==> config.mk <==
export PLATFORM = asap7
export DESIGN_NAME = cla_sum_collector
export DESIGN_NICKNAME = d
export VERILOG_FILES = /design/src/rtl/cla_sum_collector.sv
export SDC_FILE = /design/constraint.sdc
export NUM_CORES = 1
export LEC_CHECK = 0
export ABC_AREA = 0
export BUFFER_PORTS_ARGS = -buffer_cell BUFx2_ASAP7_75t_R
export CAP_MARGIN = 40
export CORE_ASPECT_RATIO = 0.5
export CORE_MARGIN = 1.5
export CORE_UTILIZATION = 63
export CORNER = BC
export CTS_BUF_LIST = BUFx8_ASAP7_75t_R
export DETAILED_ROUTE_END_ITERATION = 8
export GPL_ROUTABILITY_DRIVEN = 0
export GPL_TIMING_DRIVEN = 0
export PLACE_DENSITY = 0.87
export SLEW_MARGIN = 20
export SYNTH_ARGS = -nofsm -noshare
export SYNTH_HDL_FRONTEND = slang
export SYNTH_SLANG_ARGS = --single-unit
==> constraint.sdc <==
# times in ps, capacitances in fF
create_clock -name clk_i -period 397 [get_ports clk_i]
set_input_delay 19.85 -clock clk_i [delete_from_list [all_inputs] [get_ports clk_i]]
set_output_delay 19.85 -clock clk_i [all_outputs]
set_load 0.5 [all_outputs]
==> src/rtl/cla_sum_collector.sv <==
// Collects 4-bit sum nibbles from the registered CLA stage and packs
// NIBBLES of them, least significant nibble first, into one wide word.
// The carry flag of a word is the cout of its most significant nibble.
// An assembly slot plus an output register give two words of storage,
// so the sink may stall for a full word without stopping the adder stream.
module cla_sum_collector #(
  parameter int NIBBLES = 4
) (
  input  logic                   clk_i,
  input  logic                   rst_i,
  input  logic                   in_valid_i,
  input  logic [3:0]             in_s_i,
  input  logic                   in_cout_i,
  output logic                   in_ready_o,
  output logic                   out_valid_o,
  input  logic                   out_ready_i,
  output logic [4*NIBBLES-1:0]   out_word_o,
  output logic                   out_carry_o
);

  localparam int W     = 4 * NIBBLES;
  localparam int IDX_W = (NIBBLES > 1) ? $clog2(NIBBLES) : 1;

  localparam logic [IDX_W-1:0] IDX_LAST = IDX_W'(NIBBLES - 1);
  localparam logic [IDX_W-1:0] IDX_ONE  = IDX_W'(1);

  // Assembly slot: partial word while filling, complete word while asm_full_q.
  logic [W-1:0]     asm_word_q, asm_word_d;
  logic [IDX_W-1:0] asm_idx_q,  asm_idx_d;
  logic             asm_full_q, asm_full_d;
  logic             asm_carry_q, asm_carry_d;

  // Output register presented to the sink.
  logic [W-1:0]     out_word_q, out_word_d;
  logic             out_carry_q, out_carry_d;
  logic             out_valid_q, out_valid_d;

  logic             accept;
  logic             out_free;
  logic             final_beat;
  logic [W-1:0]     final_word;

  // Ready depends only on registered state and reset, never on in_valid_i.
  assign in_ready_o  = ~asm_full_q & ~rst_i;
  assign accept      = in_valid_i & in_ready_o;
  assign out_free    = ~out_valid_q | out_ready_i;
  assign final_beat  = (asm_idx_q == IDX_LAST);
  assign final_word  = {in_s_i, asm_word_q[W-5:0]};

  assign out_valid_o = out_valid_q;
  assign out_word_o  = out_word_q;
  assign out_carry_o = out_carry_q;

  // Next-state for assembly slot and output register.
  always_comb begin
    asm_word_d  = asm_word_q;
    asm_idx_d   = asm_idx_q;
    asm_full_d  = asm_full_q;
    asm_carry_d = asm_carry_q;
    out_word_d  = out_word_q;
    out_carry_d = out_carry_q;
    // A drain with nothing to replace it empties the output; data holds.
    out_valid_d = out_valid_q & ~out_ready_i;

    if (asm_full_q) begin
      // Held word moves up as soon as the output slot frees; no accept can
      // happen this cycle because in_ready_o is low.
      if (out_free) begin
        out_word_d  = asm_word_q;
        out_carry_d = asm_carry_q;
        out_valid_d = 1'b1;
        asm_full_d  = 1'b0;
      end
    end else if (accept) begin
      if (final_beat) begin
        asm_idx_d = '0;
        if (out_free) begin
          // Covers the simultaneous drain case: new word replaces old, no bubble.
          out_word_d  = final_word;
          out_carry_d = in_cout_i;
          out_valid_d = 1'b1;
        end else begin
          asm_word_d  = final_word;
          asm_carry_d = in_cout_i;
          asm_full_d  = 1'b1;
        end
      end else begin
        // Intermediate couts are already folded in upstream via cin.
        asm_word_d[{asm_idx_q, 2'b00} +: 4] = in_s_i;
        asm_idx_d = asm_idx_q + IDX_ONE;
      end
    end
  end

  // State registers with synchronous reset; reset drops any partial word.
  always_ff @(posedge clk_i) begin
    if (rst_i) begin
      asm_word_q  <= '0;
      asm_idx_q   <= '0;
      asm_full_q  <= 1'b0;
      asm_carry_q <= 1'b0;
      out_word_q  <= '0;
      out_carry_q <= 1'b0;
      out_valid_q <= 1'b0;
    end else begin
      asm_word_q  <= asm_word_d;
      asm_idx_q   <= asm_idx_d;
      asm_full_q  <= asm_full_d;
      asm_carry_q <= asm_carry_d;
      out_word_q  <= out_word_d;
      out_carry_q <= out_carry_d;
      out_valid_q <= out_valid_d;
    end
  end

endmodule

[Word level (Yosys, flattened, before mapping)]
Index checks and enable logic that the tools add are counted.
Word-level totals
  input bits: 9
  word-level logic and storage cells: 53
  register bits: 38
Cells by class
  reduce and logical (&&, ||, !) cells: 7
  add/sub/neg operators: 2
  multiplexer cells: 22
  bitwise logic cells: 10
  equality and inequality tests: 2
  shifts and indexed selects: 2
Operator list (number)
  16-bit 2-to-1 mux: 7
  16-bit bitwise mux: 1
  4-bit by 6-bit variable shift with 16-bit output, first input constant: 1
  4-bit by 6-bit indexed part select with 16-bit output: 1
  1-bit 2-to-1 mux: 13
  3-bit AND reduction: 3
  4-bit negation with 6-bit output: 1
  1-bit inverter: 6
  4-bit AND reduction: 1
  2-bit nonzero test: 2
  1-bit bitwise AND: 3
  2-bit by 1-bit adder with 2-bit output, second input constant: 1
  2-bit equality test, second input constant: 1
  2-bit 2-to-1 mux: 1
  2-bit != test, second input constant: 1
  2-bit AND reduction: 1
  1-bit OR: 1

[Logic depth before layout (Yosys ltp)]
Gate-level depths: netlist of the first run.
  depth after elaboration: 6
  mapped depth: 6
  mapped depth without buffers: 4

[Worst setup path after synthesis of the first run]
OpenSTA, ideal clock, no wires.
  kind: reg-to-reg
  start point: reg asm_idx_q[1]
  end point: reg out_word_q[10] (netlist: out_word_o[10])
  setup slack: 229.7 ps
  data required time: 381.8 ps
  data arrival time: 152.1 ps
  cell stages (with the launch flop): 7
  path buffers: 2
  path through: DFFHQNx1 OR2x2 OA31x2 BUFx6f NOR2x2 BUFx6f OA211x2
Between the ends
  longest elaborated chain between the ends: 3
Ends and longest elaborated chain
  start, declared: RTL line 29  | logic [IDX_W-1:0] asm_idx_q, asm_idx_d;
  start signal, assigned: RTL line 107  | asm_idx_q <= asm_idx_d;
  2-bit equality test: RTL line 47  | assign final_beat = (asm_idx_q == IDX_LAST);
  2-bit nonzero test (no source line)
  3-bit AND reduction (no source line)
  end signal, assigned: RTL line 110  | out_word_q <= out_word_d;
  end, declared: RTL line 34  | logic [W-1:0] out_word_q, out_word_d;
Every way passes these cells.
A chain may end at the register's enable or synchronous reset.

[Worst setup path after layout of the first run]
  start point: reg asm_idx_q[1]
  end point: reg out_word_q[11] (netlist: out_word_o[11])
The elaborated chain is that of the path after synthesis.

==> results.md, run 1 <==
* Crit-path cells: OR2x2 > OA31x2 > BUFx6f > NOR2x2 > BUFx6f > OA211x2
* Pwr per Cell Area at 10000 nW/um^2
* First-pass detailed-route iteration total at 3
* Routed Antenna Nets at 0
* Peak VDD IR at 3.411 mV
* Crit Path Category: register to register
* Post-Syn Instances at 190
* Die width at 11.85 microns
* Die Y at 7.425 microns
* Most frequent CP cell: BUFx6f
* Initial drt markers at 47
* Vias in the first global route at 1514
* Pin count of the biggest net entering global routing at 12
* Final WS setup at 223.0 ps
* DR vias/cell at 6.494
* Cts repair resizes at 0
* Pwr Total at 0.2844 mW
* Startpoint Class: register
* M4 wire length at 52 microns
* Crit path time final at 174.0 ps
* Post-CTS Setup Bufs at 0
* Total clock sinks at 38
* Final Slew Violations at 0
* Latest clock arrival within the worst-skew pair at 36 ps
* Endpoints failing setup at 0
* M3 WL at 181 microns
* Final Cell Area at 28.43 sq um
* Setup repair after global routing missed its margin: false
* Largest stage delay, worst path at 48 ps
* CP top delay family: flip-flops
* Gr ovfl total at 0
* Maximum clock insertion buffer count at 2
* Post-DP HPWL at 318.9 microns
* Clk root buf: BUFx8
* Final period util at 43.84%
* Worst Path Buf+Inv at 2
* Yosys cell types at 21
* Setup tns final at 0 ps
* First-pass GRT wire length at 691 microns
* CTS tree: done
* GRT Util Overall at 6.005%
* Vias at 1643
* F_max at 5746 MHz
* Most common cell after layout, fill and taps aside: DFFHQNx1
* H-Tree Depth at 2
* CTS Hold Bufs at 0
* Initial core utilization at 69.20%
* Worst Hold Slack at 3.643 ps
* Max Fanout on Critical Path at 10
* Clk slew on worst S/H paths at 12 ps
* Number of cell rows at 15
* Area Growth Syn to Fin at 15.25%
* Worst Skew at 1.708 ps
* Total Nets Final at 232
* Worst Path Required at 426 ps
* Max-capacitance violation count at 0
* DP Area at 27.44 sq um
* Post-Syn Nets at 199
* Yosys warning total at 1
* Die ar. at 87.98 sq um
* Total core area at 35.65 sq um
* Number of synthesized register bits at 38
* Mean Syn Cell Area at 0.1298 sq um
* WP data arrival at 203 ps
* Routed WL per cell at 1.648 microns
* Critical Path Slowest Stage Cell: DFFHQNx1
* Slew margin rel. at 86.41%
* Final hold violations at 0
* Final WL at 417 microns
* Share of cells above drive strength 1 at 41.70%
* HP Class: input pin to register
* Slew at the pin closest to its max-slew limit at 43.50 ps
* Status: complete, no violations
* Synth Cell Area at 24.67 sq um
* ANT cells at 0
* DRC Markers at 0
* Most frequent cells in the layout: DFFHQNx1, INVx1, BUFx2, OA211x2, NAND2x1
* Post-Place Worst Slack at 220.0 ps
* Leak at 18.70 nW
* Port bufs at 26
* Total I/O pin count at 28
* Worst setup EP type: register
* CTS buffer count at 5
* WL M2 at 170 microns
* Sequential share of the synthesized area at 44.92%
[cells in the mapped netlist, drive strengths merged]
cell type,count,share of area (%)
DFFHQN,38,45
XNOR2,1,0.65
AND5,1,1.2
BUF,14,4.9
OAI21,1,0.47
NOR2,3,1.3
OA31,1,0.89
AND3,1,0.35
OA211,25,12
INV,37,6.6
NAND2,24,8.5
OR4,5,2.1
OA21,9,3.7
AOI21,5,2.4
AND2,1,0.35
OR2,7,2.5
OR3,13,4.6
AOI211,4,2.8
[kinds of logic after synthesis]
logic type,share of synthesized area (%)
buffers and inverters,11.47
XOR/XNOR,0.6501
AO/OA/AOI/OAI,22.10
flip-flops,44.92
AND/OR/NAND/NOR,20.86
[stage by stage]
step / instances / utilization [%]
2_1_floorplan: 190 / -
5_1_grt: 253 / 79.75
6_report: 253 / 79.75
3_5_place_dp: 246 / 76.97
3_3_place_gp: 246 / 76.97
4_1_cts: 253 / 79.75
[state kept, by name, indices dropped and copies added, names as in the netlist]
register and count:
out_word_o 16, asm_word_q 16, asm_carry_q 1, out_valid_o 1
out_carry_o 1, asm_full_q 1, asm_idx_q 2
[area by class of cell]
type / instances / area [sq um]
tap: 30 / 0.8748
clock inverter: 2 / 0.1166
fill: 196 / 7.217
sequential: 38 / 11.08
inverter: 37 / 1.618
clock buffer: 5 / 0.8748
timing repair buffer: 26 / 1.895
multi-input combinational: 101 / 10.76
buffer: 14 / 1.210
[routing by layer]
metal  vias up  share of wire (%)  global-route usage, %
M3          95                 43                  10.79
M5           2                2.6                  1.356
M1         685                  -                      -
M6           0                  0                      0
M2         843                 41                  13.84
M7           -                  0                      0
M4          18                 12                  3.480
[final timing paths]
kind	from	to	slack, ps	depth (start not counted)
setup / recovery	asm_idx_q[1]$_SDFFE_PP0P_	out_word_o[11]$_SDFFE_PP0P_	223	6
hold / removal	rst_i	asm_full_q$_SDFF_PP0_	4	3
setup reg to reg	asm_idx_q[1]$_SDFFE_PP0P_	out_word_o[11]$_SDFFE_PP0P_	223	6
hold reg to reg	out_word_o[15]$_SDFFE_PP0P_	out_word_o[15]$_SDFFE_PP0P_	48	2
[where the power goes]
part | leakage [nW] | switching (mW) | total [mW] | internal (mW)
combinational | 11.6 | 0.0123 | 0.0238 | 0.0116
sequential | 6.25 | 0.00295 | 0.153 | 0.150
clock | 0.826 | 0.0489 | 0.108 | 0.0587
total | 18.7 | 0.0641 | 0.284 | 0.220
[worst register-to-register path, stage delays in order, from the launching register on]
cell,delay (ps)
DFFHQNx1,48
OR2x2,25
OA31x2,20
BUFx6f,17
NOR2x2,15
BUFx6f,19
OA211x2,23
No activity file was read; power rests on OpenSTA's default activity.
==> run 2: changes to the inputs <==
--- a/config.mk
+++ b/config.mk
@@ -10,13 +10,13 @@
 export CAP_MARGIN = 40
 export CORE_ASPECT_RATIO = 0.5
 export CORE_MARGIN = 1.5
-export CORE_UTILIZATION = 63
+export CORE_UTILIZATION = 53
 export CORNER = BC
 export CTS_BUF_LIST = BUFx8_ASAP7_75t_R
 export DETAILED_ROUTE_END_ITERATION = 8
 export GPL_ROUTABILITY_DRIVEN = 0
 export GPL_TIMING_DRIVEN = 0
-export PLACE_DENSITY = 0.87
+export PLACE_DENSITY = 0.78
 export SLEW_MARGIN = 20
 export SYNTH_ARGS = -nofsm -noshare
 export SYNTH_HDL_FRONTEND = slang
==> constraint.sdc (replaced) <==
# times in ps, capacitances in fF
create_clock -name clk_i -period 140 [get_ports clk_i]
set_input_delay 7 -clock clk_i [delete_from_list [all_inputs] [get_ports clk_i]]
set_output_delay 7 -clock clk_i [all_outputs]
set_load 0.5 [all_outputs]
==> results.md, run 2 (synthesized netlist as in run 1, its figures left out) <==
* Total I/O pin count at 28 (unchanged)
* ANT cells at 0 (unchanged)
* Max Fanout on Critical Path at 7 (was 10)
* Status: complete, but fails checks (was complete, no violations)
* Violated checks: setup timing
* H-Tree Depth at 2 (unchanged)
* Setup repair after global routing missed its margin: true (was false)
* R2R Setup Slk at -15 ps (was 223 ps)
* Worst R2R Start: asm_idx_q[1]$_SDFFE_PP0P_ (unchanged)
* GRT Util Overall at 5.993% (was 6.005%)
* Die width at 12.65 microns (was 11.85 microns)
* Clk root buf: BUFx8 (unchanged)
* Initial drt markers at 45 (was 47)
* Leak at 22.71 nW (was 18.70 nW)
* Most frequent cells in the layout: DFFHQNx1, INVx1, BUFx2, OA211x2, NAND2x1 (unchanged)
* Final WL at 504 microns (was 417 microns)
* Worst setup EP type: register (unchanged)
* Crit path launch: asm_idx_q[1]$_SDFFE_PP0P_ (unchanged)
* Die ar. at 98.96 sq um (was 87.98 sq um)
* Endpoints failing setup at 36 (was 0)
* Final hold violations at 0 (unchanged)
* Number of cell rows at 17 (was 15)
* Latest clock arrival within the worst-skew pair at 36 ps (about the same)
* Total Nets Final at 254 (was 232)
* Reg area at 11.08 sq um (unchanged)
* Most common cell after layout, fill and taps aside: DFFHQNx1 (unchanged)
* Crit Path Category: register to register (unchanged)
* Share of cells above drive strength 1 at 48.78% (was 41.70%)
* Maximum clock insertion buffer count at 2 (unchanged)
* Multi-input logic area at 11.28 sq um (was 10.76 sq um)
* Slew at the pin closest to its max-slew limit at 46.93 ps (was 43.50 ps)
* Routed WL per cell at 1.800 microns (was 1.648 microns)
* Pin count of the biggest net entering global routing at 13 (was 12)
* WL M2 at 198 microns (was 170 microns)
* Gr ovfl total at 0 (unchanged)
* Port bufs at 26 (unchanged)
* Worst hold path endpoint: asm_full_q$_SDFF_PP0_ (unchanged)
* Post-DP HPWL at 328.3 microns (was 318.9 microns)
* Total core area at 44.12 sq um (was 35.65 sq um)
* F_max at 6460 MHz (was 5746 MHz)
* Fill count at 211 (was 196)
* Final Slew Violations at 0 (unchanged)
* Initial core utilization at 55.91% (was 69.20%)
* DRC Markers at 0 (unchanged)
* Peak VDD IR at 8.200 mV (was 3.411 mV)
* Clk slew on worst S/H paths at 12 ps (about the same)
* Hold Path Origin: rst_i (unchanged)
* M4 wire length at 43 microns (was 52 microns)
* Worst Hold Slack at 1.806 ps (was 3.643 ps)
* First-pass detailed-route iteration total at 2 (was 3)
* Slew margin rel. at 85.33% (was 86.41%)
* HP Class: input pin to register (unchanged)
* R2r worst-path depth at 6 (unchanged)
* M3 WL at 244 microns (was 181 microns)
* Startpoint Class: register (unchanged)
* Hold depth at 4 (was 3)
* First-pass GRT wire length at 754 microns (was 691 microns)
* CTS buffer count at 5 (unchanged)
* Vias in the first global route at 1618 (was 1514)
* Area Growth Syn to Fin at 28.19% (was 15.25%)
* Post-Place Worst Slack at -37.23 ps (was 220.0 ps)
* Vias at 1837 (was 1643)
* Reg-to-Reg End: out_word_o[1]$_SDFFE_PP0P_ (was out_word_o[11]$_SDFFE_PP0P_)
* Final period util at 110.6% (was 43.84%)
* Worst Path Required at 169 ps (was 426 ps)
* Total clock sinks at 38 (unchanged)
* Worst Skew at 1.625 ps (was 1.708 ps)
* CTS tree: done (unchanged)
* Routed Antenna Nets at 0 (unchanged)
* Max-capacitance violation count at 0 (unchanged)
* WP data arrival at 184 ps (was 203 ps)
* Die Y at 7.824 microns (was 7.425 microns)
* Crit path time final at 154.8 ps (was 174.0 ps)
* Pwr per Cell Area at 27620 nW/um^2 (was 10000 nW/um^2)
* DR vias/cell at 6.561 (was 6.494)
* Final WS setup at -14.79 ps (was 223.0 ps)
run 2: cell types whose count changed in the layout (fill, tap and decap cells not counted), moves of 3 or more:
cell     delta
NAND2x2     +3
BUFx6f      +8
NAND2x1     -3
BUFx3      +14
run 2: stage by stage:
stage                     utilization, %  setup TNS, ps  cells  area (sq um)  power (mW)
final                              71.68         -352.5    280         31.62      0.8736
after global routing               71.68         -437.2    280         31.62      0.8893
after CTS                          69.07         -237.5    271         30.47      0.8664
after detailed placement           62.69         -673.4    250         27.66      0.5141
after global placement             62.69         -615.8    250         27.66      0.5130
after floorplan                        -         -425.5    190         24.77      0.4968
run 2: critical path: stages (launching register included):
cell,delay [ps]
DFFHQNx1,38
OR2x2,22
OA31x2,22
BUFx6f,17
NOR2x2,12
BUFx6f,16
OA211x2,19
run 2: layout make-up:
class | instances | share of cell area (%)
Inverter | 37 | 5.210
Sequential cell | 38 | 35.04
Clock buffer | 6 | 3.320
Multi-Input combinational cell | 102 | 35.68
Tap cell | 34 | 3.135
Timing Repair Buffer | 47 | 12.17
Buffer | 14 | 4.979
Clock inverter | 2 | 0.4610
run 2: routing by layer:
layer / part of all wire, % / GRT usage, % / vias up
M2: 39 / 12.95 / 982
M3: 48 / 12.23 / 95
M5: 3.6 / 1.794 / 0
M7: 0 / 0 / -
M6: 0 / 0 / 0
M4: 8.5 / 2.165 / 26
M1: - / - / 734
run 2: power breakdown:
part           total, mW  internal [mW]  switching [mW]
sequential         0.432          0.425         0.00703
clock              0.352          0.200           0.152
combinational     0.0896         0.0462          0.0434
total              0.874          0.672           0.202
run 2: worst max path at each step:
stage	to
global route	out_word_o[13]$_SDFFE_PP0P_
floorplan	out_word_o[10]$_SDFFE_PP0P_
detailed placement	out_word_o[9]$_SDFFE_PP0P_
finish	out_word_o[1]$_SDFFE_PP0P_
CTS	in_ready_o
global placement	out_word_o[11]$_SDFFE_PP0P_
run 2: what timing repair did:
item                                    CTS  global route
hold buffers                              5             0
pin swaps                                 6            17
gates cloned                              2             1
endpoints found under the setup margin   35            37
gates resized for setup                  10             9
setup buffers                             6             8
hold endpoints to repair                 18             0
==> run 3: changes to the inputs <==
--- a/config.mk
+++ b/config.mk
@@ -10,14 +10,15 @@
 export CAP_MARGIN = 40
 export CORE_ASPECT_RATIO = 0.5
 export CORE_MARGIN = 1.5
-export CORE_UTILIZATION = 53
+export CORE_UTILIZATION = 63
 export CORNER = BC
-export CTS_BUF_LIST = BUFx8_ASAP7_75t_R
+export CTS_BUF_LIST = BUFx4_ASAP7_75t_R BUFx8_ASAP7_75t_R
 export DETAILED_ROUTE_END_ITERATION = 8
 export GPL_ROUTABILITY_DRIVEN = 0
 export GPL_TIMING_DRIVEN = 0
-export PLACE_DENSITY = 0.78
+export PLACE_DENSITY = 0.87
 export SLEW_MARGIN = 20
 export SYNTH_ARGS = -nofsm -noshare
 export SYNTH_HDL_FRONTEND = slang
 export SYNTH_SLANG_ARGS = --single-unit
+export TNS_END_PERCENT = 20
==> constraint.sdc (replaced) <==
# times in ps, capacitances in fF
create_clock -name clk_i -period 200 [get_ports clk_i]
set_input_delay 10 -clock clk_i [delete_from_list [all_inputs] [get_ports clk_i]]
set_output_delay 10 -clock clk_i [all_outputs]
set_load 0.5 [all_outputs]
==> results.md, run 3 (synthesized netlist as in run 1, its figures left out) <==
* Leak at 18.58 nW (was 22.71 nW)
* Die Y at 7.425 microns (was 7.824 microns)
* DR vias/cell at 6.595 (was 6.561)
* Most common cell after layout, fill and taps aside: BUFx2 (was DFFHQNx1)
* GRT Util Overall at 6.061% (was 5.993%)
* Worst hold path endpoint: out_carry_o$_SDFFE_PP0P_ (was asm_full_q$_SDFF_PP0_)
* DP Area at 27.44 sq um (was 27.66 sq um)
* Max Fanout on Critical Path at 10 (was 7)
* Final Slew Violations at 0 (unchanged)
* Area Growth Syn to Fin at 15.55% (was 28.19%)
* Gate power share at 9.8% (was 10.3%)
* Worst Path Required at 234 ps (was 169 ps)
* CTS tree: done (unchanged)
* Worst R2R Start: asm_idx_q[1]$_SDFFE_PP0P_ (unchanged)
* Setup repair after global routing missed its margin: false (was true)
* Total core area at 35.65 sq um (was 44.12 sq um)
* Placed Instances at 246 (was 250)
* Latest clock arrival within the worst-skew pair at 41 ps (was 36 ps)
* Final WL at 427 microns (was 504 microns)
* Port bufs at 26 (unchanged)
* Endpoints failing setup at 0 (was 36)
* Crit-path cells: OR2x2 > OA31x2 > BUFx6f > NOR2x2 > BUFx6f > OA211x2 (unchanged)
* Crit path time final at 175.2 ps (was 154.8 ps)
* Routed Antenna Nets at 0 (unchanged)
* Final period util at 87.59% (was 110.6%)
* Cts repair resizes at 0 (was 10)
* F_max at 5708 MHz (was 6460 MHz)
* Share of cells above drive strength 1 at 43.23% (was 48.78%)
* Clk slew on worst S/H paths at 17 ps (was 12 ps)
* Setup tns final at 0 ps (was -352.5 ps)
* Worst setup EP type: register (unchanged)
* Worst Skew at 1.979 ps (was 1.625 ps)
* Initial drt markers at 39 (was 45)
* Slew at the pin closest to its max-slew limit at 44.20 ps (was 46.93 ps)
* Post-Place Worst Slack at 23.04 ps (was -37.23 ps)
* Most frequent cells in the layout: BUFx2, DFFHQNx1, INVx1, OA211x2, NAND2x1 (was DFFHQNx1, INVx1, BUFx2, OA211x2, NAND2x1)
* M4 wire length at 58 microns (was 43 microns)
* First-pass detailed-route iteration total at 3 (was 2)
* Hold Path Origin: rst_i (unchanged)
* Hold depth at 4 (unchanged)
* Post-CTS Setup Bufs at 0 (was 6)
* Largest stage delay, worst path at 49 ps (was 38 ps)
* Layout Utilization at 79.96% (was 71.68%)
* Clock share of power at 31.0% (was 40.3%)
* Total Nets Final at 238 (was 254)
* Pin count of the biggest net entering global routing at 12 (was 13)
* DRC Markers at 0 (unchanged)
* Max-capacitance violation count at 0 (unchanged)
* Final Cell Area at 28.50 sq um (was 31.62 sq um)
* R2R Setup Slk at 25 ps (was -15 ps)
* Pwr per Cell Area at 17890 nW/um^2 (was 27620 nW/um^2)
* Critical Path Slowest Stage Cell: DFFHQNx1 (unchanged)
* Reg-to-Reg End: out_word_o[11]$_SDFFE_PP0P_ (was out_word_o[1]$_SDFFE_PP0P_)
* Routed WL per cell at 1.649 microns (was 1.800 microns)
* Die width at 11.85 microns (was 12.65 microns)
* Slew margin rel. at 86.19% (was 85.33%)
* HP Class: input pin to register (unchanged)
* Final hold violations at 0 (unchanged)
* Crit Path Category: register to register (unchanged)
* Initial core utilization at 69.20% (was 55.91%)
* Die ar. at 87.98 sq um (was 98.96 sq um)
* Switching part of the total at 24.66% (was 23.12%)
* Clk root buf: BUFx4 (was BUFx8)
* Vias at 1708 (was 1837)
* Number of cell rows at 15 (was 17)
* WP data arrival at 209 ps (was 184 ps)
* First-pass GRT wire length at 702 microns (was 754 microns)
* Most frequent CP cell: BUFx6f (unchanged)
* Post-DP HPWL at 318.9 microns (was 328.3 microns)
* R2r worst-path depth at 6 (unchanged)
* WL M2 at 172 microns (was 198 microns)
* Total clock sinks at 38 (unchanged)
* CTS buffer count at 5 (unchanged)
* H-Tree Depth at 2 (unchanged)
* Gr ovfl total at 0 (unchanged)
* Maximum clock insertion buffer count at 2 (unchanged)
* Status: complete, no violations (was complete, but fails checks)
* Peak VDD IR at 5.535 mV (was 8.200 mV)
* Pint at 0.3842 mW (was 0.6716 mW)
* ANT cells at 0 (unchanged)
* M3 WL at 184 microns (was 244 microns)
* Net load switching power at 0.1257 mW (was 0.2020 mW)
* Final WS setup at 24.82 ps (was -14.79 ps)
* Fin cells at 259 (was 280)
* Startpoint Class: register (unchanged)
* Total I/O pin count at 28 (unchanged)
* Vias in the first global route at 1562 (was 1618)
* Sequential power share at 59.2% (was 49.5%)
run 3: cell count changes in the layout (fill, tap and decap cells not counted), sizes merged:
| cell | delta |
|---|---|
| BUF | -16 |
| AND5 | -1 |
run 3: worst max path at each step:
stage	start	end	slack, ps
2_1_floorplan	asm_idx_q[1]$_SDFFE_PP0P_	out_word_o[10]$_SDFFE_PP0P_	33
3_3_place_gp	asm_idx_q[1]$_SDFFE_PP0P_	out_word_o[11]$_SDFFE_PP0P_	25
3_5_place_dp	asm_idx_q[1]$_SDFFE_PP0P_	out_word_o[11]$_SDFFE_PP0P_	23
4_1_cts	asm_idx_q[1]$_SDFFE_PP0P_	out_word_o[11]$_SDFFE_PP0P_	27
5_1_grt	asm_idx_q[1]$_SDFFE_PP0P_	out_word_o[11]$_SDFFE_PP0P_	19
6_report	asm_idx_q[1]$_SDFFE_PP0P_	out_word_o[11]$_SDFFE_PP0P_	25
run 3: layer usage:
metal | up-vias | track usage (%) | share of wire [%]
M1 | 697 | - | -
M2 | 884 | 14.05 | 40
M3 | 106 | 11.03 | 43
M4 | 19 | 3.205 | 14
M5 | 2 | 1.403 | 2.6
M6 | 0 | 0 | 0
M7 | - | 0 | 0
run 3: what timing repair did:
action | in CTS | in global routing
hold buffers | 6 | 0
setup endpoints to repair | 0 | 0
hold endpoints to repair | 18 | 0
run 3: final cells by class:
class / count / area (sq um)
plain buffers: 14 / 1.210
clock buffers: 5 / 0.5103
clock inverters: 2 / 0.1166
fillers: 199 / 7.144
inverters: 37 / 1.618
multi-input cells: 101 / 10.76
flip-flops and latches: 38 / 11.08
well taps: 30 / 0.8748
repair buffers: 32 / 2.333
run 3: worst max-delay path: cells and delay by family (launching register included):
kind / cells / cell delay [ps]
buf+inv: 2 / 36
simple gates: 2 / 39
flops: 1 / 49
compound gates: 2 / 41
run 3: stage by stage:
stage	hold slack [ps]	total power [mW]
floorplan	15.15	0.3474
global placement	32.30	0.3586
detailed placement	32.21	0.3591
CTS	0.5679	0.5086
global route	1.209	0.5194
finish	0.3291	0.5100
run 3: power by group through the flow:
stage	Sequential (mW)	Clock (mW)	Combinational, mW
detailed placement	0.312	0	0.0469
global placement	0.312	0	0.0464
CTS	0.302	0.157	0.0497
floorplan	0.312	0	0.0358
global route	0.302	0.165	0.0521
finish	0.302	0.158	0.0499
